Note: the PDK is modified. The flow below ran on ASAP7 with modified .lib files, in which the cells' delays, pin capacitances and power were randomly rescaled. The results are therefore not those of the original ASAP7. The other PDK files (.lef, .gds, wire RC) are unchanged.

### config.mk
export PLATFORM = asap7
export DESIGN_NAME = qspi_line_reader
export DESIGN_NICKNAME = d
export VERILOG_FILES = /design/src/rtl/qspi_line_reader.sv
export SDC_FILE = /design/constraint.sdc
export NUM_CORES = 1
export LEC_CHECK = 0
export BUFFER_PORTS_ARGS = -buffer_cell BUFx2_ASAP7_75t_R
export CORE_MARGIN = 1
export CORE_UTILIZATION = 45
export CORNER = TC
export DETAILED_ROUTE_END_ITERATION = 7
export GPL_ROUTABILITY_DRIVEN = 0
export PLACE_DENSITY = 0.71
export SYNTH_ARGS = -nofsm -noshare
export SYNTH_HDL_FRONTEND = slang
export SYNTH_SLANG_ARGS = --single-unit
export TC_NLDM_LIB_FILES = /design/modified/asap7sc7p5t_AO_RVT_TT_nldm_211120.lib /design/modified/asap7sc7p5t_INVBUF_RVT_TT_nldm_220122.lib /design/modified/asap7sc7p5t_OA_RVT_TT_nldm_211120.lib /design/modified/asap7sc7p5t_SIMPLE_RVT_TT_nldm_211120.lib /design/modified/asap7sc7p5t_SEQ_RVT_TT_nldm_220123.lib
### constraint.sdc
# times in ps, capacitances in fF
create_clock -name HCLK -period 760 [get_ports HCLK]
set_clock_uncertainty 15 [all_clocks]
set_input_delay 38 -clock HCLK [delete_from_list [all_inputs] [get_ports HCLK]]
set_output_delay 38 -clock HCLK [all_outputs]
set_load 2 [all_outputs]
### src/rtl/qspi_line_reader.sv
// Quad-I/O (EBh) line fetch engine for the XIP cache: streams one aligned line
// from serial flash and presents it in parallel with a single-cycle done pulse.
module qspi_line_reader #(
    parameter int unsigned LINE_SIZE    = 16,
    parameter int unsigned DUMMY_CYCLES = 4
) (
    input  logic                   HCLK,
    input  logic                   HRESET,
    input  logic                   req,
    input  logic [23:0]            addr,
    output logic                   busy,
    output logic                   done,
    output logic [LINE_SIZE*8-1:0] line,
    output logic                   sck,
    output logic                   ce_n,
    input  logic [3:0]             din,
    output logic [3:0]             dout,
    output logic                   douten
);

    localparam int unsigned LINE_W   = LINE_SIZE * 8;
    localparam int unsigned OFF_W    = $clog2(LINE_SIZE);
    localparam int unsigned POS_W    = OFF_W + 3;
    localparam int unsigned DATA_LEN = 2 * LINE_SIZE;
    localparam int unsigned MAX_A    = (DUMMY_CYCLES > 8) ? DUMMY_CYCLES : 8;
    localparam int unsigned MAX_LEN  = (DATA_LEN > MAX_A) ? DATA_LEN : MAX_A;
    localparam int unsigned CNT_W    = $clog2(MAX_LEN);
    localparam logic [7:0]  CMD_BYTE = 8'hEB;
    localparam logic [23:0] ALIGN_MASK = ~24'(LINE_SIZE - 1);

    typedef enum logic [2:0] {
        S_IDLE,
        S_CMD,
        S_ADDR,
        S_MODE,
        S_DUMMY,
        S_DATA,
        S_DONE
    } state_t;

    state_t             state_q, state_d;
    logic               half_q, half_d;
    logic [CNT_W-1:0]   cnt_q, cnt_d;
    logic [23:0]        addr_q, addr_d;
    logic               capture_c;
    logic [POS_W-1:0]   cap_pos_c;

    logic               sck_d, ce_n_d, douten_d, busy_d, done_d;
    logic [3:0]         dout_d;

    // Index of the last sck cycle in each active phase.
    function automatic logic [CNT_W-1:0] phase_last(input state_t s);
        logic [CNT_W-1:0] r;
        r = '0;
        case (s)
            S_CMD:   r = CNT_W'(7);
            S_ADDR:  r = CNT_W'(5);
            S_MODE:  r = CNT_W'(1);
            S_DUMMY: r = CNT_W'((DUMMY_CYCLES == 0) ? 0 : DUMMY_CYCLES - 1);
            S_DATA:  r = CNT_W'(DATA_LEN - 1);
            default: r = '0;
        endcase
        return r;
    endfunction

    function automatic state_t next_phase(input state_t s);
        state_t r;
        r = S_IDLE;
        case (s)
            S_CMD:   r = S_ADDR;
            S_ADDR:  r = S_MODE;
            S_MODE:  r = (DUMMY_CYCLES == 0) ? S_DATA : S_DUMMY;
            S_DUMMY: r = S_DATA;
            S_DATA:  r = S_DONE;
            default: r = S_IDLE;
        endcase
        return r;
    endfunction

    // Even nibble counts land in the high half of the byte.
    assign cap_pos_c = {cnt_q[OFF_W:1], ~cnt_q[0], 2'b00};

    // Next-state sequencing plus next values of the registered pin outputs.
    always_comb begin
        state_d   = state_q;
        half_d    = half_q;
        cnt_d     = cnt_q;
        addr_d    = addr_q;
        capture_c = 1'b0;

        case (state_q)
            S_IDLE: begin
                if (req) begin
                    state_d = S_CMD;
                    half_d  = 1'b0;
                    cnt_d   = '0;
                    addr_d  = addr & ALIGN_MASK;
                end
            end
            S_DONE: begin
                state_d = S_IDLE;
            end
            default: begin
                if (!half_q) begin
                    half_d = 1'b1;
                end else begin
                    half_d    = 1'b0;
                    capture_c = (state_q == S_DATA);
                    if (cnt_q == phase_last(state_q)) begin
                        state_d = next_phase(state_q);
                        cnt_d   = '0;
                    end else begin
                        cnt_d = cnt_q + CNT_W'(1);
                    end
                end
            end
        endcase

        busy_d   = (state_d != S_IDLE);
        done_d   = (state_d == S_DONE);
        ce_n_d   = (state_d == S_IDLE) || (state_d == S_DONE);
        sck_d    = !ce_n_d && half_d;
        douten_d = (state_d == S_CMD) || (state_d == S_ADDR) || (state_d == S_MODE);

        // dout depends only on phase position, so it is stable across each sck cycle.
        dout_d = 4'h0;
        case (state_d)
            S_CMD:  dout_d = {3'b110, CMD_BYTE[3'd7 - cnt_d[2:0]]};
            S_ADDR: begin
                case (cnt_d[2:0])
                    3'd0:    dout_d = addr_d[23:20];
                    3'd1:    dout_d = addr_d[19:16];
                    3'd2:    dout_d = addr_d[15:12];
                    3'd3:    dout_d = addr_d[11:8];
                    3'd4:    dout_d = addr_d[7:4];
                    default: dout_d = addr_d[3:0];
                endcase
            end
            S_MODE:  dout_d = 4'hF;
            default: dout_d = 4'h0;
        endcase
    end

    always_ff @(posedge HCLK) begin
        if (HRESET) begin
            state_q <= S_IDLE;
            half_q  <= 1'b0;
            cnt_q   <= '0;
            addr_q  <= '0;
            busy    <= 1'b0;
            done    <= 1'b0;
            sck     <= 1'b0;
            ce_n    <= 1'b1;
            douten  <= 1'b0;
            dout    <= 4'h0;
        end else begin
            state_q <= state_d;
            half_q  <= half_d;
            cnt_q   <= cnt_d;
            addr_q  <= addr_d;
            busy    <= busy_d;
            done    <= done_d;
            sck     <= sck_d;
            ce_n    <= ce_n_d;
            douten  <= douten_d;
            dout    <= dout_d;
        end
    end

    // Line is only overwritten nibble by nibble during DATA; it survives between fetches.
    always_ff @(posedge HCLK) begin
        if (HRESET) begin
            line <= '0;
        end else if (capture_c) begin
            line[cap_pos_c +: 4] <= din;
        end
    end

endmodule

### asap7_excerpts/config.mk
# Some lines of asap7/config.mk
# The design's config.mk overrides what is set with ?=.
export DONT_USE_CELLS          = *x1p*_ASAP7* *xp*_ASAP7*
export DONT_USE_CELLS          += SDF* ICG*
export IO_PLACER_H             ?= M4
export IO_PLACER_V             ?= M5
export MIN_ROUTING_LAYER       ?= M2
export MIN_CLK_ROUTING_LAYER   ?= M4
export MAX_ROUTING_LAYER       ?= M7
### asap7_excerpts/tech.lef
# Some lines of asap7/lef/asap7_tech_1x_201209.lef
LAYER M2
  TYPE ROUTING ;
  DIRECTION HORIZONTAL ;
  WIDTH 0.018 ;
  PITCH 0.045 0.036 ;
END M2
LAYER M3
  TYPE ROUTING ;
  DIRECTION VERTICAL ;
  PITCH 0.036 ;
  WIDTH 0.018 ;
END M3
LAYER M4
  TYPE ROUTING ;
  DIRECTION HORIZONTAL ;
  PITCH 0.048 ;
  WIDTH 0.024 ;
END M4
LAYER M5
  TYPE ROUTING ;
  DIRECTION VERTICAL ;
  PITCH 0.048 ;
  WIDTH 0.024 ;
END M5
LAYER M6
  TYPE ROUTING ;
  DIRECTION HORIZONTAL ;
  PITCH 0.064 ;
  WIDTH 0.032 ;
END M6
LAYER M7
  TYPE ROUTING ;
  DIRECTION VERTICAL ;
  PITCH 0.064 ;
  WIDTH 0.032 ;
  TYPE ROUTING ;
  DIRECTION VERTICAL ;
END M7
# Some lines of asap7/lef/asap7sc7p5t_28_R_1x_220121a.lef
SITE asap7sc7p5t
  CLASS CORE ;
  SIZE 0.054 BY 0.270 ;
END asap7sc7p5t
### asap7_excerpts/setRC.tcl
# Some lines of asap7/setRC.tcl
# kohm/um and fF/um, for estimates until the routed wires are extracted.
set_layer_rc -layer M2 -resistance 4.62311E-02 -capacitance 1.84542E-01
set_layer_rc -layer M3 -resistance 3.63251E-02 -capacitance 1.53955E-01
set_layer_rc -layer M4 -resistance 2.03083E-02 -capacitance 1.89434E-01
set_layer_rc -layer M5 -resistance 1.93005E-02 -capacitance 1.71593E-01
set_layer_rc -layer M6 -resistance 1.18619E-02 -capacitance 1.76146E-01
set_layer_rc -layer M7 -resistance 1.25311E-02 -capacitance 1.47030E-01
set_wire_rc -signal -resistance 3.23151E-02 -capacitance 1.73323E-01
set_wire_rc -clock -resistance 5.13971E-02 -capacitance 1.44549E-01
### asap7_excerpts/modified/cells.lib
/* modified .lib: these are not the original PDK's values */
/* An excerpt, not the whole library; the values are the modified ones that the flow read. Cells:
   for some kinds of gate, the type with the most total area after synthesis (run 1). Some cells of
   the worst setup path after layout (run 1) are included. Delay tables are given for some arcs of
   that path, cut to the rows and columns near its slews and loads. The other tables are samples,
   cut to their first index points. All files have the units and conditions of the first. Everything
   else is left out. */
/* /design/modified/asap7sc7p5t_AO_RVT_TT_nldm_211120.lib (modified) */
library (asap7sc7p5t_AO_RVT_TT_nldm_211120) {
  delay_model : table_lookup;
  capacitive_load_unit (1,ff);
  leakage_power_unit : "1pW";
  time_unit : "1ps";
  voltage_unit : "1V";
  nom_voltage : 0.7;
  lu_table_template (delay_template_7x7_x1) {
    variable_1 : input_net_transition;
    variable_2 : total_output_net_capacitance;
  }
  cell (AO211x2_ASAP7_75t_R) {
    area : 0.23328;
    pin (Y) {
      direction : output;
      function : "(A1 * A2) + (B) + (C)";
      timing () {
        related_pin : "A2";
        timing_sense : positive_unate;
        timing_type : combinational;
        cell_rise (delay_template_7x7_x1) {
          index_1 ("10, 20, 40, 80");
          index_2 ("1.44, 2.88, 5.76");
          values ( \
            "49.8332, 56.8259, 68.7374", \
            "53.8394, 60.8289, 72.7143", \
            "61.9644, 68.9712, 80.8437", \
            "74.8847, 82.0724, 94.173" \
          );
        }
      }
    }
    pin (A1) {
      direction : input;
      capacitance : 1.02226;
      rise_capacitance : 1.00539;
      fall_capacitance : 1.02226;
    }
    pin (A2) {
      direction : input;
      capacitance : 0.963201;
      rise_capacitance : 0.954616;
      fall_capacitance : 0.963201;
    }
    pin (B) {
      direction : input;
      capacitance : 0.926751;
      rise_capacitance : 0.911273;
      fall_capacitance : 0.926751;
    }
    pin (C) {
      direction : input;
      capacitance : 0.971652;
      rise_capacitance : 0.971652;
      fall_capacitance : 0.969592;
    }
  }
  cell (AO21x1_ASAP7_75t_R) {
    area : 0.08748;
    leakage_power () {
      value : 93.4264;
    }
    pin (Y) {
      direction : output;
      function : "(A1 * A2) + (B)";
    }
    pin (A1) {
      direction : input;
      capacitance : 0.628308;
      rise_capacitance : 0.628308;
      fall_capacitance : 0.618651;
    }
    pin (A2) {
      direction : input;
      capacitance : 0.644123;
      rise_capacitance : 0.644123;
      fall_capacitance : 0.643659;
    }
    pin (B) {
      direction : input;
      capacitance : 0.644933;
      rise_capacitance : 0.637896;
      fall_capacitance : 0.644933;
    }
  }
}
/* /design/modified/asap7sc7p5t_INVBUF_RVT_TT_nldm_220122.lib (modified) */
library (asap7sc7p5t_INVBUF_RVT_TT_nldm_211120) {
  lu_table_template (delay_template_7x7_x1) {
    variable_1 : input_net_transition;
    variable_2 : total_output_net_capacitance;
  }
  cell (BUFx2_ASAP7_75t_R) {
    area : 0.0729;
    leakage_power () {
      value : 95.4982;
    }
    pin (Y) {
      direction : output;
      function : "A";
    }
    pin (A) {
      direction : input;
      capacitance : 0.630449;
      rise_capacitance : 0.630449;
      fall_capacitance : 0.630391;
    }
  }
  cell (BUFx6f_ASAP7_75t_R) {
    area : 0.1458;
    pin (Y) {
      direction : output;
      function : "A";
      timing () {
        related_pin : "A";
        timing_sense : positive_unate;
        timing_type : combinational;
        cell_fall (delay_template_7x7_x1) {
          index_1 ("20, 40, 80");
          index_2 ("11.52, 23.04");
          values ( \
            "33.241, 41.4217", \
            "40.8712, 49.119", \
            "51.4531, 59.9146" \
          );
        }
      }
    }
    pin (A) {
      direction : input;
      capacitance : 1.41939;
      rise_capacitance : 1.41799;
      fall_capacitance : 1.41939;
    }
  }
  cell (INVx1_ASAP7_75t_R) {
    area : 0.04374;
    leakage_power () {
      value : 51.1588;
    }
    pin (Y) {
      direction : output;
      function : "!A";
      timing () {
        related_pin : "A";
        timing_sense : negative_unate;
        timing_type : combinational;
        cell_fall (delay_template_7x7_x1) {
          index_1 ("20, 40, 80, 160");
          index_2 ("2.88, 5.76");
          values ( \
            "21.53, 32.4055", \
            "28.7623, 41.0073", \
            "38.84, 55.1567", \
            "51.9076, 74.5621" \
          );
        }
      }
    }
    pin (A) {
      direction : input;
      capacitance : 0.824504;
      rise_capacitance : 0.824504;
      fall_capacitance : 0.824131;
    }
  }
}
/* /design/modified/asap7sc7p5t_OA_RVT_TT_nldm_211120.lib (modified) */
library (asap7sc7p5t_OA_RVT_TT_nldm_211120) {
  lu_table_template (delay_template_7x7_x1) {
    variable_1 : input_net_transition;
    variable_2 : total_output_net_capacitance;
  }
  power_lut_template (power_template_7x7_x1) {
    variable_1 : input_transition_time;
    variable_2 : total_output_net_capacitance;
  }
  cell (OA211x2_ASAP7_75t_R) {
    area : 0.11664;
    leakage_power () {
      value : 128.341;
    }
    pin (Y) {
      direction : output;
      function : "(A1 * B * C) + (A2 * B * C)";
      timing () {
        related_pin : "A1";
        timing_sense : positive_unate;
        timing_type : combinational;
        cell_rise (delay_template_7x7_x1) {
          index_1 ("5, 10");
          index_2 ("1.44, 2.88, 5.76");
          values ( \
            "26.3097, 30.4967, 37.4875", \
            "27.7188, 31.9112, 38.8936" \
          );
        }
      }
      internal_power () {
        related_pin : "C";
        when : "(!A1 * A2 * B)";
        rise_power (power_template_7x7_x1) {
          index_1 ("5, 10");
          index_2 ("1.44, 2.88");
          values ( \
            "0.197047, 0.20352", \
            "0.194983, 0.201601" \
          );
        }
      }
    }
    pin (A1) {
      direction : input;
      capacitance : 0.507616;
      rise_capacitance : 0.502448;
      fall_capacitance : 0.507616;
    }
    pin (A2) {
      direction : input;
      capacitance : 0.537584;
      rise_capacitance : 0.537317;
      fall_capacitance : 0.537584;
    }
    pin (B) {
      direction : input;
      capacitance : 0.409564;
      rise_capacitance : 0.409564;
      fall_capacitance : 0.403051;
    }
    pin (C) {
      direction : input;
      capacitance : 0.420632;
      rise_capacitance : 0.420632;
      fall_capacitance : 0.41169;
    }
  }
}
/* /design/modified/asap7sc7p5t_SIMPLE_RVT_TT_nldm_211120.lib (modified) */
library (asap7sc7p5t_SIMPLE_RVT_TT_nldm_211120) {
  lu_table_template (delay_template_7x7_x1) {
    variable_1 : input_net_transition;
    variable_2 : total_output_net_capacitance;
  }
  power_lut_template (power_template_7x7_x1) {
    variable_1 : input_transition_time;
    variable_2 : total_output_net_capacitance;
  }
  cell (AND2x2_ASAP7_75t_R) {
    area : 0.08748;
    leakage_power () {
      value : 152.782;
    }
    pin (Y) {
      direction : output;
      function : "(A * B)";
      timing () {
        related_pin : "A";
        timing_sense : positive_unate;
        timing_type : combinational;
        cell_rise (delay_template_7x7_x1) {
          index_1 ("5, 10");
          index_2 ("1.44, 2.88, 5.76");
          values ( \
            "31.787, 37.6485, 47.8323", \
            "33.7684, 39.6122, 49.8353" \
          );
        }
      }
    }
    pin (A) {
      direction : input;
      capacitance : 0.478493;
      rise_capacitance : 0.478493;
      fall_capacitance : 0.465402;
    }
    pin (B) {
      direction : input;
      capacitance : 0.521059;
      rise_capacitance : 0.520765;
      fall_capacitance : 0.521059;
    }
  }
  cell (NAND2x1_ASAP7_75t_R) {
    area : 0.08748;
    leakage_power () {
      value : 74.8131;
    }
    pin (Y) {
      direction : output;
      function : "(!A) + (!B)";
      timing () {
        related_pin : "A";
        timing_sense : negative_unate;
        timing_type : combinational;
        cell_rise (delay_template_7x7_x1) {
          index_1 ("10, 20, 40, 80");
          index_2 ("0.72, 1.44");
          values ( \
            "21.5246, 26.9741", \
            "28.0362, 33.383", \
            "37.9701, 45.0701", \
            "51.9603, 62.0285" \
          );
        }
      }
      internal_power () {
        related_pin : "B";
        rise_power (power_template_7x7_x1) {
          index_1 ("5, 10, 20");
          index_2 ("0.72, 1.44");
          values ( \
            "0.217162, 0.225801", \
            "0.208619, 0.215387", \
            "0.200168, 0.205317" \
          );
        }
      }
    }
    pin (A) {
      direction : input;
      capacitance : 1.26743;
      rise_capacitance : 1.26743;
      fall_capacitance : 1.22108;
    }
    pin (B) {
      direction : input;
      capacitance : 1.26762;
      rise_capacitance : 1.26572;
      fall_capacitance : 1.26762;
    }
  }
  cell (NOR2x1_ASAP7_75t_R) {
    area : 0.08748;
    leakage_power () {
      value : 86.9866;
    }
    pin (Y) {
      direction : output;
      function : "(!A * !B)";
      timing () {
        related_pin : "A";
        timing_sense : negative_unate;
        timing_type : combinational;
        cell_rise (delay_template_7x7_x1) {
          index_1 ("5, 10, 20");
          index_2 ("0.72, 1.44");
          values ( \
            "14.7189, 19.1684", \
            "17.1035, 21.5881", \
            "20.8895, 25.8797" \
          );
        }
      }
    }
    pin (A) {
      direction : input;
      capacitance : 1.09148;
      rise_capacitance : 1.05048;
      fall_capacitance : 1.09148;
    }
    pin (B) {
      direction : input;
      capacitance : 1.10873;
      rise_capacitance : 1.10873;
      fall_capacitance : 1.10603;
    }
  }
  cell (OR3x1_ASAP7_75t_R) {
    area : 0.08748;
    leakage_power () {
      value : 104.714;
    }
    pin (Y) {
      direction : output;
      function : "(A) + (B) + (C)";
      timing () {
        related_pin : "B";
        timing_sense : positive_unate;
        timing_type : combinational;
        cell_fall (delay_template_7x7_x1) {
          index_1 ("20, 40, 80");
          index_2 ("0.72, 1.44");
          values ( \
            "52.3327, 58.3949", \
            "59.9044, 66.0405", \
            "71.303, 77.7522" \
          );
        }
      }
    }
    pin (A) {
      direction : input;
      capacitance : 0.733471;
      rise_capacitance : 0.733471;
      fall_capacitance : 0.730871;
    }
    pin (B) {
      direction : input;
      capacitance : 0.685797;
      rise_capacitance : 0.671761;
      fall_capacitance : 0.685797;
    }
    pin (C) {
      direction : input;
      capacitance : 0.686152;
      rise_capacitance : 0.670807;
      fall_capacitance : 0.686152;
    }
  }
  cell (XNOR2x2_ASAP7_75t_R) {
    area : 0.16038;
    leakage_power () {
      value : 139.557;
    }
    pin (Y) {
      direction : output;
      function : "(A * B) + (!A * !B)";
      timing () {
        related_pin : "A";
        timing_sense : positive_unate;
        timing_type : combinational;
        when : "B";
        cell_rise (delay_template_7x7_x1) {
          index_1 ("5, 10, 20");
          index_2 ("1.44, 2.88, 5.76");
          values ( \
            "34.6334, 40.4782, 50.5157", \
            "36.4594, 42.3035, 52.343", \
            "40.015, 45.8397, 55.8419" \
          );
        }
      }
    }
    pin (A) {
      direction : input;
      capacitance : 1.08937;
      rise_capacitance : 1.0846;
      fall_capacitance : 1.08937;
    }
    pin (B) {
      direction : input;
      capacitance : 1.05319;
      rise_capacitance : 1.05319;
      fall_capacitance : 0.936062;
    }
  }
}
/* /design/modified/asap7sc7p5t_SEQ_RVT_TT_nldm_220123.lib (modified) */
library (asap7sc7p5t_SEQ_RVT_TT_nldm_220123) {
  lu_table_template (delay_template_7x7) {
    variable_1 : input_net_transition;
    variable_2 : total_output_net_capacitance;
  }
  power_lut_template (passive_power_template_7x1) {
    variable_1 : input_transition_time;
  }
  cell (DFFHQNx1_ASAP7_75t_R) {
    area : 0.2916;
    leakage_power () {
      value : 211.358;
    }
    pin (QN) {
      direction : output;
      function : "IQN";
      timing () {
        related_pin : "CLK";
        timing_sense : non_unate;
        timing_type : rising_edge;
        cell_rise (delay_template_7x7) {
          index_1 ("20, 40, 80");
          index_2 ("0.72, 1.44, 2.88");
          values ( \
            "92.8466, 101.581, 115.789", \
            "102.514, 111.253, 125.471", \
            "115.844, 124.549, 138.775" \
          );
        }
      }
    }
    pin (CLK) {
      direction : input;
      capacitance : 0.526957;
      rise_capacitance : 0.526658;
      fall_capacitance : 0.526957;
      internal_power () {
        when : "(!D * !QN)";
        fall_power (passive_power_template_7x1) {
          index_1 ("5, 10, 20");
          values ( \
            "0.883709, 0.878424, 0.869339" \
          );
        }
      }
    }
    pin (D) {
      direction : input;
      capacitance : 0.620292;
      rise_capacitance : 0.620292;
      fall_capacitance : 0.616834;
    }
    ff (IQN,IQNN) {
      clocked_on : "CLK";
      next_state : "!D";
    }
  }
}
# results with the modified .lib
; Yosys cells after proc, flatten, opt, wreduce, memory -nomap -nowiden
; Memories as Yosys holds them, arrays and structs flattened.
; Index checks and enable logic that the tools add are counted.
[classes]
magnitude_cmp = 1
n_reduce_logical = 12
n_addsub = 3
n_shift = 2
eq_ne = 16
n_bitwise = 2
n_mux = 23
[op_table]
columns = cell, n
row1 = 128-bit bitwise mux, 1
row2 = "4-bit by 9-bit variable shift with 128-bit output, first input constant", 1
row3 = 4-bit by 9-bit variable part select with 128-bit output, 1
row4 = 24-bit two-way mux, 2
row5 = 5-bit two-way mux, 5
row6 = 5-bit one-hot mux with 5 select lines, 1
row7 = 4-bit one-hot mux with 5 select lines, 1
row8 = "3-bit by 2-bit == test with 1-bit output, second input constant", 6
row9 = "3-bit == test, second input constant", 5
row10 = 3-bit one-hot mux with 5 select lines, 1
row11 = 4-bit one-hot mux with 3 select lines, 1
row12 = 5-bit one-hot mux with 2 select lines, 1
row13 = "3-bit by 1-bit == test with 1-bit output, second input constant", 3
row14 = 3-bit logical NOT, 3
row15 = 3-bit two-way mux, 3
row16 = 7-bit negator with 9-bit output, 1
row17 = 3-bit one-hot mux with 2 select lines, 1
row18 = "5-bit by 1-bit adder with 5-bit output, second input constant", 1
row19 = 5-bit == test, 1
row20 = 1-bit two-way mux, 5
row21 = "3-bit by 4-bit less-than comparator with 1-bit output, second input constant", 1
row22 = 1-bit logical OR, 3
row23 = 3-bit AND reduction, 1
row24 = 3-bit nonzero test, 1
row25 = other kinds (8), 9
[word_totals]
out_inout_bits = 137
regBits = 170
rom_bits = 8
n_memories = 1
in_bits = 31
[memory_table]
columns = memory, words, word_bits, read_ports, rd_ports_with_merged_regs, wr, line_no
row1 = (no name shown), 8, 1, 1, 0, 0, 128  ; S_CMD: dout_d = {3'b110, CMD_BYTE[3'd7 - cnt_d[2:0]]};

; Depth between registers and ports, before layout
; Gate-level depths: netlist (run 1).
[depth]
ltp_word = 12
depth_mapped = 12
depth_no_buf = 9

; Worst setup path before layout (run 1)
; OpenSTA, ideal clock, no wires.
[synth_timing]
path_type = register to register
startpoint = register state_q[2]
endpoint = register dout[0]
arrival_time_ps = 682.5
path_slack_ps = 24.7
synth_period_minus_slack_ps = 735.3
path_stages_with_launch = 12
n_path_buf = 2
setup_time_ps = 37.8
cell_sequence = DFFHQNx1 > XNOR2x2 > NAND2x1 > AND4x1 > AO221x1 > AO32x1 > BUFx3 > BUFx12f > AND3x1 > AOI221x1 > AOI22x1 > AO32x2
[synth_between]
elab_chain_len = 12
word_cells_on_any_way = 33
cone_classes = add/sub: 1 / eq/ne: 14 / mux: 15 / reduce/logical: 2 / memory: 1
[synth_rtl]
columns = element, line_no
row1 = from (decl), 41  ; state_t state_q, state_d;
row2 = from (signal assigned), 157  ; state_q <= state_d;
row3 = 3-bit == test (tied with other cells), "55, 69"
row4 = 5-bit one-hot mux with 5 select lines, 55  ; case (s)
row5 = 5-bit two-way mux, 104  ; if (!half_q) begin
row6 = 5-bit two-way mux, 91  ; case (state_q)
row7 = 5-bit == test, 109  ; if (cnt_q == phase_last(state_q)) begin
row8 = 5-bit two-way mux, 109
row9 = 5-bit two-way mux, 104
row10 = 5-bit one-hot mux with 2 select lines, 91
row11 = 3-bit subtractor, 128
row12 = memory 8 x 1 bit, --
row13 = 1-bit two-way mux (implied by the code), 128
row14 = 4-bit one-hot mux with 3 select lines (*), 127  ; case (state_d)
row15 = to (signal assigned), 166  ; dout <= dout_d;
row16 = to (decl), 17  ; output logic [3:0] dout,
; Every way passes the cells marked *; elsewhere a longest branch is shown, timed or not. The select of a mux whose other input is x is not followed.
; A chain may end at the register's enable or synchronous reset.

; Worst setup path after layout (run 1)
[layout_timing]
startpoint = register state_q[0]
endpoint = register dout[2]
[layout_between]
elab_chain_len = 11
word_cells_on_any_way = 30
cone_classes = eq/ne: 14 / mux: 14 / reduce/logical: 2
[layout_rtl]
columns = element, line_no
row1 = 3-bit == test (tied with other cells), "55, 69"
row2 = 5-bit one-hot mux with 5 select lines, 55
row3 = 5-bit two-way mux, 104
row4 = 5-bit two-way mux, 91
row5 = 5-bit == test, 109
row6 = 5-bit two-way mux, 109
row7 = 5-bit two-way mux, 104
row8 = 5-bit one-hot mux with 2 select lines, 91
row9 = 3-bit == test (tied with other cells), 130  ; case (cnt_d[2:0])
row10 = 4-bit one-hot mux with 5 select lines, 130
row11 = 4-bit one-hot mux with 3 select lines (*), 127
; Marks and branches as above.

; Use of the excerpt's cells after synthesis (run 1)
[synth_cells_by_type]
columns = cell, n, area_um2
row1 = DFFHQNx1, 170, 49.572
row2 = OA211x2, 102, 11.897
row3 = NAND2x1, 90, 7.873
row4 = AO21x1, 84, 7.348
row5 = INVx1, 150, 6.561
row6 = AND2x2, 67, 5.861
row7 = NOR2x1, 53, 4.636
row8 = BUFx2, 58, 4.228
row9 = OR3x1, 22, 1.925
row10 = XNOR2x2, 5, 0.802
row11 = BUFx6f, 2, 0.292
row12 = AO211x2, 1, 0.233
row13 = other types (27), 143, 16.198
row14 = all cells, 947, 117.427

; Slew, load and delay along the final worst setup path (run 1)
; Extracted parasitics: loads include the wires, and delays are computed at the effective capacitance, not at the whole load.
[layout_launch]
path_type = register to register
launch_clock_arrival_ps = 116.9
[layout_arcs]
columns = cell, pins, edge_in_out, wire_delay_in_ps, input_slew_ps, output_load_fF, arc_delay_ps
row1 = DFFHQNx1, CLK -> QN, rise -> rise, 0.0, 23.6, 0.75, 95.0
row2 = BUFx3, A -> Y, rise -> rise, 0.0, 31.9, 12.92, 47.9
row3 = INVx1, A -> Y, rise -> fall, 1.6, 53.9, 4.32, 38.9
row4 = OR3x1, B -> Y, fall -> fall, 0.1, 49.0, 0.64, 61.8
row5 = AO221x1, B2 -> Y, fall -> fall, 0.0, 20.3, 3.85, 79.9
row6 = AO22x2, B2 -> Y, fall -> fall, 0.3, 62.7, 1.80, 75.4
row7 = AO32x1, A2 -> Y, fall -> fall, 0.1, 25.0, 1.83, 68.1
row8 = BUFx6f, A -> Y, fall -> fall, 0.2, 34.9, 14.02, 39.9
row9 = NAND2x1, A -> Y, fall -> rise, 1.4, 27.8, 0.60, 30.9
row10 = AO32x1, B2 -> Y, rise -> rise, 0.0, 32.5, 1.07, 54.6
row11 = AO211x2, A2 -> Y, rise -> rise, 0.1, 30.3, 1.07, 56.2
row12 = AO32x1, A1 -> Y, rise -> rise, 0.2, 21.4, 0.77, 49.0
[layout_path_end]
arrival_time_ps = 818.5
required_ps = 841.4
path_slack_ps = 22.9

# results with the modified .lib
==> results of run 1 <==
-- report_power, final --
part | leakage (nW) | internal, mW | total, mW | switching (mW)
logic | 83.0 | 0.0292 | 0.0591 | 0.0298
clock network | 5.33 | 0.173 | 0.297 | 0.123
registers | 34.4 | 0.414 | 0.415 | 0.00180
-- area by class of cell --
type	count	share of cell area, %
Timing Repair Buffer	243	13.2
Sequential cell	170	35.6
Clock inverter	12	0.962
Tap cell	118	2.47
Inverter	151	4.78
Multi-Input combinational cell	560	40.2
Clock buffer	20	2.75
-- worst paths after layout --
check | start | cells after the start | end
setup / recovery | state_q[0] | 11 | dout[2]
hold / removal | addr[10] | 5 | addr_q[10]
setup reg to reg | state_q[0] | 11 | dout[2]
hold reg to reg | addr_q[1] | 1 | addr_q[1]
-- synthesized netlist by cell type (4+ instances only) --
cell type             number  area [um^2]
DFFHQNx1_ASAP7_75t_R     170         49.6
INVx1_ASAP7_75t_R        150         6.56
OA211x2_ASAP7_75t_R      102         11.9
NAND2x1_ASAP7_75t_R       90         7.87
AO21x1_ASAP7_75t_R        84         7.35
AND2x2_ASAP7_75t_R        67         5.86
BUFx2_ASAP7_75t_R         58         4.23
NOR2x1_ASAP7_75t_R        53         4.64
AND3x1_ASAP7_75t_R        29         2.54
OR3x1_ASAP7_75t_R         22         1.92
OA21x2_ASAP7_75t_R        18         1.84
AND4x1_ASAP7_75t_R        12         1.22
OAI21x1_ASAP7_75t_R       12         1.40
AOI211x1_ASAP7_75t_R      10         1.75
OR2x2_ASAP7_75t_R         10        0.875
OR4x1_ASAP7_75t_R         10         1.02
AOI21x1_ASAP7_75t_R        7        0.816
XNOR2x2_ASAP7_75t_R        5        0.802
AO32x1_ASAP7_75t_R         4        0.467
BUFx3_ASAP7_75t_R          4        0.350
-- worst min-delay path, delay by kind of cell --
| kind | cells | cell delay [ps] |
|---|---|---|
| AOI/OAI and AO/OA | 1 | 36 |
| buffers and inverters | 2 | 41 |
| and+or+nand+nor | 2 | 37 |
-- metrics by stage --
step	hold WS, ps	cell area [um^2]
4_1_cts	0.219	139
3_5_place_dp	58.4	130
3_3_place_gp	57.9	130
5_1_grt	0.906	139
6_report	0.298	139
2_1_floorplan	36.3	117
-- cells in the final DEF (no fill, tap or decap), types with 10 or more instances in the layout --
cell type               n
AO21x1_ASAP7_75t_R     84
OAI21x1_ASAP7_75t_R    12
OR4x1_ASAP7_75t_R      10
AND4x1_ASAP7_75t_R     12
OR2x2_ASAP7_75t_R      10
BUFx10_ASAP7_75t_R     16
DFFHQNx1_ASAP7_75t_R  169
AND2x2_ASAP7_75t_R     67
OR3x1_ASAP7_75t_R      22
AOI211x1_ASAP7_75t_R   10
BUFx2_ASAP7_75t_R     214
BUFx3_ASAP7_75t_R      26
OA21x2_ASAP7_75t_R     18
OA211x2_ASAP7_75t_R   102
NOR2x1_ASAP7_75t_R     53
NAND2x1_ASAP7_75t_R    89
INVx1_ASAP7_75t_R     148
AND3x1_ASAP7_75t_R     29
-- layer usage --
metal / vias up / wire length (um)
M7: - / 0
M6: 0 / 0
M5: 0 / 94
M4: 113 / 244
M3: 529 / 1350
M2: 4812 / 1030
M1: 3530 / -
-- cell families (layout without fill, tap and decap cells) --
| kind of cell | count (synthesis) | count (layout) | share of synthesized area, % |
|---|---|---|---|
| DFF | 170 | 170 | 42.2 |
| and+or+nand+nor | 302 | 302 | 23.0 |
| AOI/OAI and AO/OA | 253 | 253 | 24.0 |
| buffers and inverters | 217 | 426 | 10.1 |
| xor gates and xnor gates | 5 | 5 | 0.683 |
-- sequential cells by signal, summed over array words and instances (netlist names) --
| signal | cells |
|---|---|
| busy | 1 |
| line | 128 |
| cnt_q | 5 |
| sck | 1 |
| addr_q | 24 |
| douten | 1 |
| state_q | 3 |
| done | 1 |
| half_q | 1 |
| ce_n | 1 |
| dout | 4 |
-- repair_timing --
action / in CTS / in global routing
setup buffers: 0 / 3
hold buffers: 48 / 1
resized for setup: 1 / 3
endpoints found under the hold margin: 35 / 1
pin swaps: 0 / 2
setup endpoints to repair: 4 / 9
==> parameters.txt, run 1 <==
Parameter                              Value

Final layout
  Layout cell share with drive strength beyond 1    42.6%
  Fillers    1,393
  Area of the multi-input gates    56.1 um^2
  Sequential cell area    49.6 um^2
  Final Instance Count excl. Fillers    1,274
  NumNets Final    1,174
  Area added between synthesis and finish    18.7%
  Layout Utilization    54.4%
  Count of antenna diodes in the layout    0

Yosys
  Async set-or-reset flop fraction in the synthesized netlist    0%
  Synthesized netlist cell count    947
  Flop and latch count out of synthesis    170
  Sequential area share after synthesis    42.2%
  Main flop type after synthesis    DFFHQNx1_ASAP7_75t_R
  Count of synthesis-stage warnings from yosys    1
  Post-synthesis area per instance    0.124 um^2
  Cell Area, Synth    117 um^2
  Count of distinct cell types in the synthesized netlist    39
  Syn Nets    978

Detailed routing
  Starting DRC count in detailed routing    173
  DRC Markers    0
  First-pass iteration count of the detailed router    4
  Via-per-instance ratio    7.05
  Antenna-violating nets left    0
  DR WL/cell    2.14 um
  Via count    8,984
  Total Wirelength    2720 um

Worst setup path
  Critical Path Fanout Max    16
  Data required time at the worst endpoint    841 ps
  Slowest library cell on the worst path    DFFHQNx1_ASAP7_75t_R
  Flop-to-flop setup slack    23 ps
  Crit path max-delay family    compound AO/OA/AOI/OAI gates
  Arrival @ worst endpoint    819 ps
  Crit-path cells    BUFx3 -> INVx1 -> OR3x1 -> AO221x1 -> AO22x2 -> AO32x1 -> BUFx6f -> NAND2x1 -> AO32x1 -> AO211x2 -> AO32x1
  Launching element type of the critical path    register
  Type of the worst setup path    register to register
  Total buffers and inverters traversed by the critical path    3
  Slowest Stage Delay on Critical Path    95 ps
  Type of element capturing the critical path    register
  Cell with the most instances on the worst path    AO32x1_ASAP7_75t_R

Timing
  Max-slew violation count    0
  Worst-Margin Slew    233 ps
  Achievable frequency    1360 MHz
  Setup ws final    22.9 ps
  Share of the clock period used by the worst path after layout    97.0%
  Final critical-path required period    737 ps
  Count of final setup violators    0
  Total Neg Setup Slack    0 ps
  Headroom to the max-slew limit    27.3%
  Final hold violations    0
  RSZ-0062 raised after global routing    no

Outcome
  Outcome    complete, no violations

Global route
  Pin count of the biggest net entering global routing    87
  Global routing usage summed across all routing layers    10.0%
  M3 Resource Use GR    20.8%
  Most crowded layer after global routing    M2
  Wire length of the first global-routing pass    4190 um
  M4 track demand over resource in global routing    2.62%
  Grt total ovfl    0
  GR M2 Demand/Resource    22.7%
  Vias in the first global route    8,154

Placed design
  Placed wire-length estimate    1960 um
  Input/output buffers    163
  Worst slack at placement    6.88 ps
  Number of placed instances with taps included    1,190

Flow run
  Max-cap violations    0

Floorplanning
  Rows    59
  DIE AREA    330 um^2
  Die width    18.2 um
  Placeable Area    256 um^2
  Y dimension of the die    18.2 um
  Top-level I/O count    168
  Starting Density    45.8%

Clock tree
  Count of H-tree levels built during CTS    4
  Clock Tree Root    BUFx4_ASAP7_75t_R
  Clock transition at path regs    24 ps
  Max Root-Sink Buffers    2
  Number of CTS-inserted buffers    17
  Clock tree from TritonCTS    built
  Clock latency reported for the late side of the worst-skew pair    117 ps
  Number of clock sinks    170

Power
  Total power    0.771 mW
  Leakage power    123 nW
  Worst supply voltage drop on vdd    2.12 mV
  Ratio of total power to cell area    5530 mW/mm^2

Hold path
  Tightest Hold Check Type    input port to register
Note: power is estimated with default switching activity, not from simulation.
==> run 2, diff against run 1 <==
CORE_MARGIN = 0.5   (was 1)
CORE_UTILIZATION = 30   (was 45)
PLACE_DENSITY = 0.5   (was 0.71)
clock period = 680 ps   (was 760 ps; I/O delays follow)
# results with the modified .lib
==> run 2 against run 1 <==
Compared with the run above: the flow now finishes with violations (setup timing); flip-flop and latch count unchanged; design area up 2.9%; non-clock buffer count up 36; fmax up 5.5%; via count up 0.42%; first-iteration DRC count up 58%; count of clock-buffer cells in the layout down 1; largest cell class unchanged.
==> parameters.txt, run 2 (synthesis gave the netlist of run 1 again) <==
Parameter                              Value

Power
  Leakage power    127 nW (was 123 nW)
  Internal power summed over all cells    0.698 mW (was 0.616 mW)
  Portion of total power attributed to sequential cells    53.1% (was 53.9%)
  Clock network fraction of total power    38.3% (was 38.5%)
  Comb pwr share    8.6% (was 7.7%)
  Worst supply voltage drop on vdd    2.17 mV (was 2.12 mV)
  Ratio of total power to cell area    6100 mW/mm^2 (was 5530 mW/mm^2)
  Switching power share of the total    20.1% (about the same)
  Psw    0.176 mW (was 0.155 mW)
  Total power    0.875 mW (was 0.771 mW)

Detailed routing
  Via-per-instance ratio    6.75 (was 7.05)
  Via count    9,022 (was 8,984)
  First-pass iteration count of the detailed router    4 (unchanged)
  DRC Markers    0 (unchanged)
  Antenna-violating nets left    0 (unchanged)
  Starting DRC count in detailed routing    274 (was 173)
  DR WL/cell    2.25 um (was 2.14 um)
  Total Wirelength    3010 um (was 2720 um)

Timing
  Worst-Margin Slew    231 ps (was 233 ps)
  RSZ-0062 raised after global routing    yes (was no)
  Max-slew violation count    0 (unchanged)
  Final critical-path required period    699 ps (was 737 ps)
  Achievable frequency    1430 MHz (was 1360 MHz)
  Headroom to the max-slew limit    27.9% (was 27.3%)
  Total Neg Setup Slack    -49.1 ps (was 0 ps)
  Final hold violations    0 (unchanged)
  Share of the clock period used by the worst path after layout    103% (was 97.0%)
  Setup ws final    -19.0 ps (was 22.9 ps)
  Count of final setup violators    3 (was 0)

Clock tree
  Clock latency reported for the late side of the worst-skew pair    118 ps (was 117 ps)
  Clock tree from TritonCTS    built (unchanged)
  Max Root-Sink Buffers    2 (unchanged)
  Clock Tree Root    BUFx4_ASAP7_75t_R (unchanged)
  Clock transition at path regs    26 ps (was 24 ps)
  Number of clock sinks    170 (unchanged)
  Count of H-tree levels built during CTS    4 (unchanged)
  Number of CTS-inserted buffers    17 (unchanged)

Worst setup path
  Cell with the most instances on the worst path    BUFx6f_ASAP7_75t_R (was AO32x1_ASAP7_75t_R)
  Slowest library cell on the worst path    DFFHQNx1_ASAP7_75t_R (unchanged)
  Slowest Stage Delay on Critical Path    93 ps (was 95 ps)
  Type of the worst setup path    register to register (unchanged)
  Crit-path cells    BUFx3 -> OR4x1 -> OR3x2 -> AND4x1 -> AO221x1 -> AO32x1 -> BUFx6f -> BUFx6f -> NAND2x2 -> AOI221x1 -> AOI22x1 -> AO32x2 (was BUFx3 -> INVx1 -> OR3x1 -> AO221x1 -> AO22x2 -> AO32x1 -> BUFx6f -> NAND2x1 -> AO32x1 -> AO211x2 -> AO32x1)
  Launching element type of the critical path    register (unchanged)
  Type of element capturing the critical path    register (unchanged)
  Data required time at the worst endpoint    758 ps (was 841 ps)
  Arrival @ worst endpoint    777 ps (was 819 ps)
  Critical Path Fanout Max    5 (was 16)

Final layout
  Largest register FFs    128 (unchanged)
  Commonest cells after routing, fill and taps aside    218 x BUFx2_ASAP7_75t_R, 170 x DFFHQNx1_ASAP7_75t_R, 149 x INVx1_ASAP7_75t_R, 102 x OA211x2_ASAP7_75t_R, 89 x NAND2x1_ASAP7_75t_R (was 214 x BUFx2_ASAP7_75t_R, 169 x DFFHQNx1_ASAP7_75t_R, 148 x INVx1_ASAP7_75t_R, 102 x OA211x2_ASAP7_75t_R, 89 x NAND2x1_ASAP7_75t_R)
  Largest register by flop count    line (unchanged)
  Leading cell type in the layout, fill and taps excluded    BUFx2_ASAP7_75t_R (unchanged)
  Count of antenna diodes in the layout    0 (unchanged)
  NumNets Final    1,210 (was 1,174)
  Area added between synthesis and finish    22.1% (was 18.7%)
  Layout cell share with drive strength beyond 1    44.4% (was 42.6%)
  Biggest registers after layout    line x128, addr_q x24, cnt_q x5 (unchanged)

Flow run
  Max-cap violations    0 (unchanged)

Global route
  Grt total ovfl    0 (unchanged)
  Wire length of the first global-routing pass    4460 um (was 4190 um)
  Pin count of the biggest net entering global routing    88 (was 87)
  Global routing usage summed across all routing layers    8.40% (was 10.0%)
  Vias in the first global route    8,115 (was 8,154)

Floorplanning
  Top-level I/O count    168 (unchanged)
  Starting Density    30.2% (was 45.8%)
  DIE AREA    432 um^2 (was 330 um^2)
  Y dimension of the die    20.8 um (was 18.2 um)
  Rows    73 (was 59)
  Placeable Area    388 um^2 (was 256 um^2)
  Die width    20.8 um (was 18.2 um)

Outcome
  Failing checks    setup timing
  Outcome    finished, violations left (was complete, no violations)

Hold path
  Tightest Hold Check Type    input port to register (unchanged)

Placed design
  Input/output buffers    163 (unchanged)
  Placed wire-length estimate    2150 um (was 1960 um)
-- run 2: cell types whose count changed in the layout (fill, tap and decap cells not counted), sizes merged --
cell,change
BUF,+35
INV,+1
CKINVDC,-1
-- run 2: through the flow --
step	setup slack, ps	area (um^2)	utilization, %	hold WS (ps)	cells
finish	-19.0	143	36.9	3.84	1337
global route	-42.3	143	36.9	0.259	1337
detailed placement	-32.4	134	34.5	54.8	1247
CTS	-19.2	143	36.8	0.228	1334
floorplan	-38.5	118	-	32.3	947
global placement	-28.1	134	34.5	54.3	1247
-- run 2: final cells by class --
class	instances	area, um^2
clock buffers	19	3.86
clock inverters	12	1.12
fillers	1990	245
inverters	151	6.65
multi-input cells	560	56.1
flip-flops and latches	170	49.6
well taps	146	4.26
repair buffers	279	21.8
-- run 2: timing repair --
item                                    in CTS  in global routing
gates cloned                                 1                  0
endpoints found under the hold margin       48                  1
endpoints found under the setup margin       5                 12
pin swaps                                    6                  4
gates resized for setup                      2                  2
hold buffers                                53                  1
setup buffers                                2                  2
-- run 2: metal layers --
metal	wire, um	global-route usage [%]	share of wire [%]	up-vias
M3	1470	16.8	49	430
M5	83	2.06	2.8	0
M4	171	2.12	5.7	123
M7	0	0	0	-
M1	-	-	-	3601
M6	0	0	0	0
M2	1280	19.9	43	4868
-- run 2: path summary, 6_finish.rpt --
path         startpoint         to  slack, ps  depth (start not counted)
min reg2reg   addr_q[1]  addr_q[1]         95                          1
max reg2reg  state_q[2]    dout[0]        -19                         12
min              din[3]  line[107]          4                          4
max          state_q[2]    dout[0]        -19                         12
-- run 2: power groups by stage --
stage	registers (mW)	logic (mW)	clock network [mW]
floorplan	0.484	0.0470	0
global placement	0.484	0.0677	0
detailed placement	0.484	0.0674	0
CTS	0.464	0.0756	0.340
global route	0.464	0.0787	0.349
finish	0.464	0.0754	0.335
-- run 2: worst max-delay path: cells and delay by family (launching register included) --
family,cells,cell delay [ps]
simple gates,4,179
compound gates,5,288
flops,1,93
buf+inv,3,98
==> run 3, diff against run 2 <==
ABC_AREA = 1   (was not set)
# results with the modified .lib
==> run 3 against run 2 <==
Compared with the run above: the flow now finishes without violations; via count is 3.0% higher; count of clock-buffer cells in the layout is 3 higher; flip-flop and latch count stayed put; power is 0.84% higher; hold slack better by 0.65 ps; core utilization is 0.59 points lower; register-to-register slack better by 36 ps; clock power is 4% higher; die area is 8.0% higher.
==> parameters.txt, run 3 <==
Parameter                              Value

Detailed routing
  Antenna-violating nets left    0 (unchanged)
  Total Wirelength    3180 um (was 3010 um)
  Via count    9,293 (was 9,022)
  Via-per-instance ratio    6.09 (was 6.75)
  Starting DRC count in detailed routing    116 (was 274)
  DRC Markers    0 (unchanged)
  DR WL/cell    2.09 um (was 2.25 um)
  First-pass iteration count of the detailed router    4 (unchanged)

Floorplanning
  Die width    21.6 um (was 20.8 um)
  Y dimension of the die    21.6 um (was 20.8 um)
  Rows    76 (was 73)
  Top-level I/O count    168 (unchanged)
  Placeable Area    421 um^2 (was 388 um^2)
  Starting Density    30.2% (about the same)
  DIE AREA    467 um^2 (was 432 um^2)

Final layout
  Largest register by flop count    line (unchanged)
  Leading cell type in the layout, fill and taps excluded    INVx1_ASAP7_75t_R (was BUFx2_ASAP7_75t_R)
  Layout cell share with drive strength beyond 1    33.7% (was 44.4%)
  Largest register FFs    128 (unchanged)
  NumNets Final    1,391 (was 1,210)
  Count of antenna diodes in the layout    0 (unchanged)
  Final Instance Count excl. Fillers    1,525 (was 1,337)
  Area added between synthesis and finish    20.1% (was 22.1%)
  Commonest cells after routing, fill and taps aside    294 x INVx1_ASAP7_75t_R, 214 x BUFx2_ASAP7_75t_R, 170 x DFFHQNx1_ASAP7_75t_R, 112 x NAND2x1_ASAP7_75t_R, 109 x NOR2x1_ASAP7_75t_R (was 218 x BUFx2_ASAP7_75t_R, 170 x DFFHQNx1_ASAP7_75t_R, 149 x INVx1_ASAP7_75t_R, 102 x OA211x2_ASAP7_75t_R, 89 x NAND2x1_ASAP7_75t_R)
  Biggest registers after layout    line x128, addr_q x24, cnt_q x5 (unchanged)

Clock tree
  Clock tree from TritonCTS    built (unchanged)
  Number of CTS-inserted buffers    17 (unchanged)
  Clock Tree Root    BUFx4_ASAP7_75t_R (unchanged)
  Clock transition at path regs    23 ps (was 26 ps)
  Max Root-Sink Buffers    2 (unchanged)
  Clock latency reported for the late side of the worst-skew pair    119 ps (was 118 ps)
  Count of H-tree levels built during CTS    4 (unchanged)
  Number of clock sinks    170 (unchanged)

Timing
  Count of final setup violators    0 (was 3)
  Max-slew violation count    0 (unchanged)
  Final critical-path required period    662 ps (was 699 ps)
  Share of the clock period used by the worst path after layout    97.4% (was 103%)
  Worst-Margin Slew    256 ps (was 231 ps)
  Setup ws final    17.5 ps (was -19.0 ps)
  Final hold violations    0 (unchanged)
  Headroom to the max-slew limit    20.0% (was 27.9%)
  Achievable frequency    1510 MHz (was 1430 MHz)
  RSZ-0062 raised after global routing    yes (unchanged)

Placed design
  Worst slack at placement    -17.7 ps (was -32.4 ps)
  Input/output buffers    163 (unchanged)
  Number of placed instances with taps included    1,437 (was 1,247)
  Placed wire-length estimate    2400 um (was 2150 um)

Yosys
  Leading cell types by count after synthesis    297 x INVx1_ASAP7_75t_R, 170 x DFFHQNx1_ASAP7_75t_R, 115 x NOR2x1_ASAP7_75t_R (was 170 x DFFHQNx1_ASAP7_75t_R, 150 x INVx1_ASAP7_75t_R, 102 x OA211x2_ASAP7_75t_R)
  Synthesized netlist cell count    1,136 (was 947)
  Syn Nets    1,167 (was 978)
  Main area contributors after synthesis    DFFHQNx1_ASAP7_75t_R 39%, INVx1_ASAP7_75t_R 10%, NOR2x1_ASAP7_75t_R 7.9%, NAND2x1_ASAP7_75t_R 7.8%, OAI21x1_ASAP7_75t_R 6.2% (was DFFHQNx1_ASAP7_75t_R 42%, OA211x2_ASAP7_75t_R 10%, NAND2x1_ASAP7_75t_R 6.7%, AO21x1_ASAP7_75t_R 6.3%, INVx1_ASAP7_75t_R 5.6%)
  Count of distinct cell types in the synthesized netlist    36 (was 39)
  Proportion of netlist area held by the largest area contributor    38.9% (was 42.2%)
  Cell Area, Synth    127 um^2 (was 117 um^2)
  Sequential area share after synthesis    38.9% (was 42.2%)
  Post-synthesis area per instance    0.112 um^2 (was 0.124 um^2)
  Async set-or-reset flop fraction in the synthesized netlist    0% (unchanged)
  Count leader, synth    INVx1_ASAP7_75t_R (was DFFHQNx1_ASAP7_75t_R)
  Flop and latch count out of synthesis    170 (unchanged)
  Main flop type after synthesis    DFFHQNx1_ASAP7_75t_R (unchanged)
  Cell type with the highest aggregate area in the netlist    DFFHQNx1_ASAP7_75t_R (unchanged)
  Count of synthesis-stage warnings from yosys    1 (unchanged)

Hold path
  Tightest Hold Check Type    input port to register (unchanged)
  Worst min-delay path startpoint    addr[9] (was din[3])
  WHS Endpoint    addr_q[9] (was line[107])
  Number of cells on the worst hold path    5 (was 4)

Worst setup path
  Reg-to-reg startpoint    cnt_q[0] (was state_q[2])
  Launching element type of the critical path    register (unchanged)
  R2r endpoint    line[74] (was dout[0])
  Critical Path Fanout Max    13 (was 5)
  Startpoint of the worst setup timing path    cnt_q[0] (was state_q[2])
  Crit path max-delay family    simple AND/OR/NAND/NOR gates (was compound AO/OA/AOI/OAI gates)
  Type of the worst setup path    register to register (unchanged)
  Arrival @ worst endpoint    742 ps (was 777 ps)
  Slowest Stage Delay on Critical Path    118 ps (was 93 ps)
  Slowest library cell on the worst path    DFFHQNx1_ASAP7_75t_R (unchanged)
  Total buffers and inverters traversed by the critical path    5 (was 3)
  Crit-path cells    INVx3 -> AND3x1 -> BUFx3 -> INVx1 -> NOR2x1 -> NOR2x1 -> INVx1 -> BUFx3 -> NAND2x1 -> NAND2x1 -> OA211x2 (was BUFx3 -> OR4x1 -> OR3x2 -> AND4x1 -> AO221x1 -> AO32x1 -> BUFx6f -> BUFx6f -> NAND2x2 -> AOI221x1 -> AOI22x1 -> AO32x2)
  Type of element capturing the critical path    register (unchanged)
  Data required time at the worst endpoint    760 ps (was 758 ps)
  Reg2Reg Depth    11 (was 12)
  Flop-to-flop setup slack    18 ps (was -19 ps)

Power
  Worst supply voltage drop on vdd    1.65 mV (was 2.17 mV)
  Leakage power    133 nW (was 127 nW)
  Ratio of total power to cell area    5770 mW/mm^2 (was 6100 mW/mm^2)

Global route
  Pin count of the biggest net entering global routing    99 (was 88)
  Vias in the first global route    8,502 (was 8,115)
  Global routing usage summed across all routing layers    8.36% (was 8.40%)
  Wire length of the first global-routing pass    4700 um (was 4460 um)
  Grt total ovfl    0 (unchanged)

Flow run
  Max-cap violations    0 (unchanged)

Outcome
  Outcome    complete, no violations (was finished, violations left)
-- run 3: layout make-up --
class / count / area (um^2)
clock inverter: 10 / 1.05
sequential: 170 / 49.6
inverter: 306 / 13.7
clock buffer: 22 / 4.33
fill: 2247 / 268
tap: 152 / 4.43
multi-input combinational: 610 / 60.3
timing repair buffer: 255 / 19.4
-- run 3: routing by layer --
layer  wire [um]  global-route usage [%]  vias to the layer above
M5            53                    1.54                        0
M3          1560                    17.0                      359
M7             0                       0                        -
M6             0                       0                        0
M4           206                    2.76                       89
M2          1360                    19.4                     4916
M1             -                       -                     3929
-- run 3: worst min-delay path, stage by stage --
cell                 delay (ps)
BUFx2_ASAP7_75t_R            18
BUFx2_ASAP7_75t_R            22
AO21x1_ASAP7_75t_R           47
NAND2x1_ASAP7_75t_R          28
INVx1_ASAP7_75t_R            13
-- run 3: cell families after synthesis --
family | synth area share, %
compound gates | 21.8
xor+xnor | 0.378
flops | 38.9
buf+inv | 14.0
simple gates | 24.9
-- run 3: how the worst max path moves through the flow --
| stage | cells after the start | endpoint | slack, ps |
|---|---|---|---|
| after detailed placement | 12 | line[70] | -18 |
| final | 11 | line[74] | 18 |
| after global routing | 11 | line[74] | -3 |
| after floorplan | 11 | line[73] | 45 |
| after CTS | 12 | line[70] | -18 |
| after global placement | 12 | line[70] | -0.08 |
-- run 3: report_power, final --
group / switching [mW] / internal (mW)
clock: 0.136 / 0.212
combinational: 0.0397 / 0.0306
sequential: 0.00179 / 0.462
-- run 3: timing repair --
action | CTS | global route
resized for setup | 1 | 9
endpoints found under the hold margin | 67 | 1
setup buffers | 0 | 7
pin swaps | 0 | 5
hold buffers | 48 | 1
setup endpoints to repair | 11 | 47
-- run 3: stage by stage --
| stage | util (%) | TNS [ps] | area (um^2) | power, mW | hold slack [ps] |
|---|---|---|---|---|---|
| 2_1_floorplan | - | 0 | 127 | 0.535 | 32.3 |
| 3_3_place_gp | 33.9 | -0.141 | 143 | 0.548 | 68.2 |
| 3_5_place_dp | 33.9 | -63.7 | 143 | 0.548 | 67.1 |
| 4_1_cts | 36.0 | -91.6 | 152 | 0.888 | 0.785 |
| 5_1_grt | 36.3 | -9.21 | 153 | 0.900 | 3.23 |
| 6_report | 36.3 | 0 | 153 | 0.882 | 4.49 |
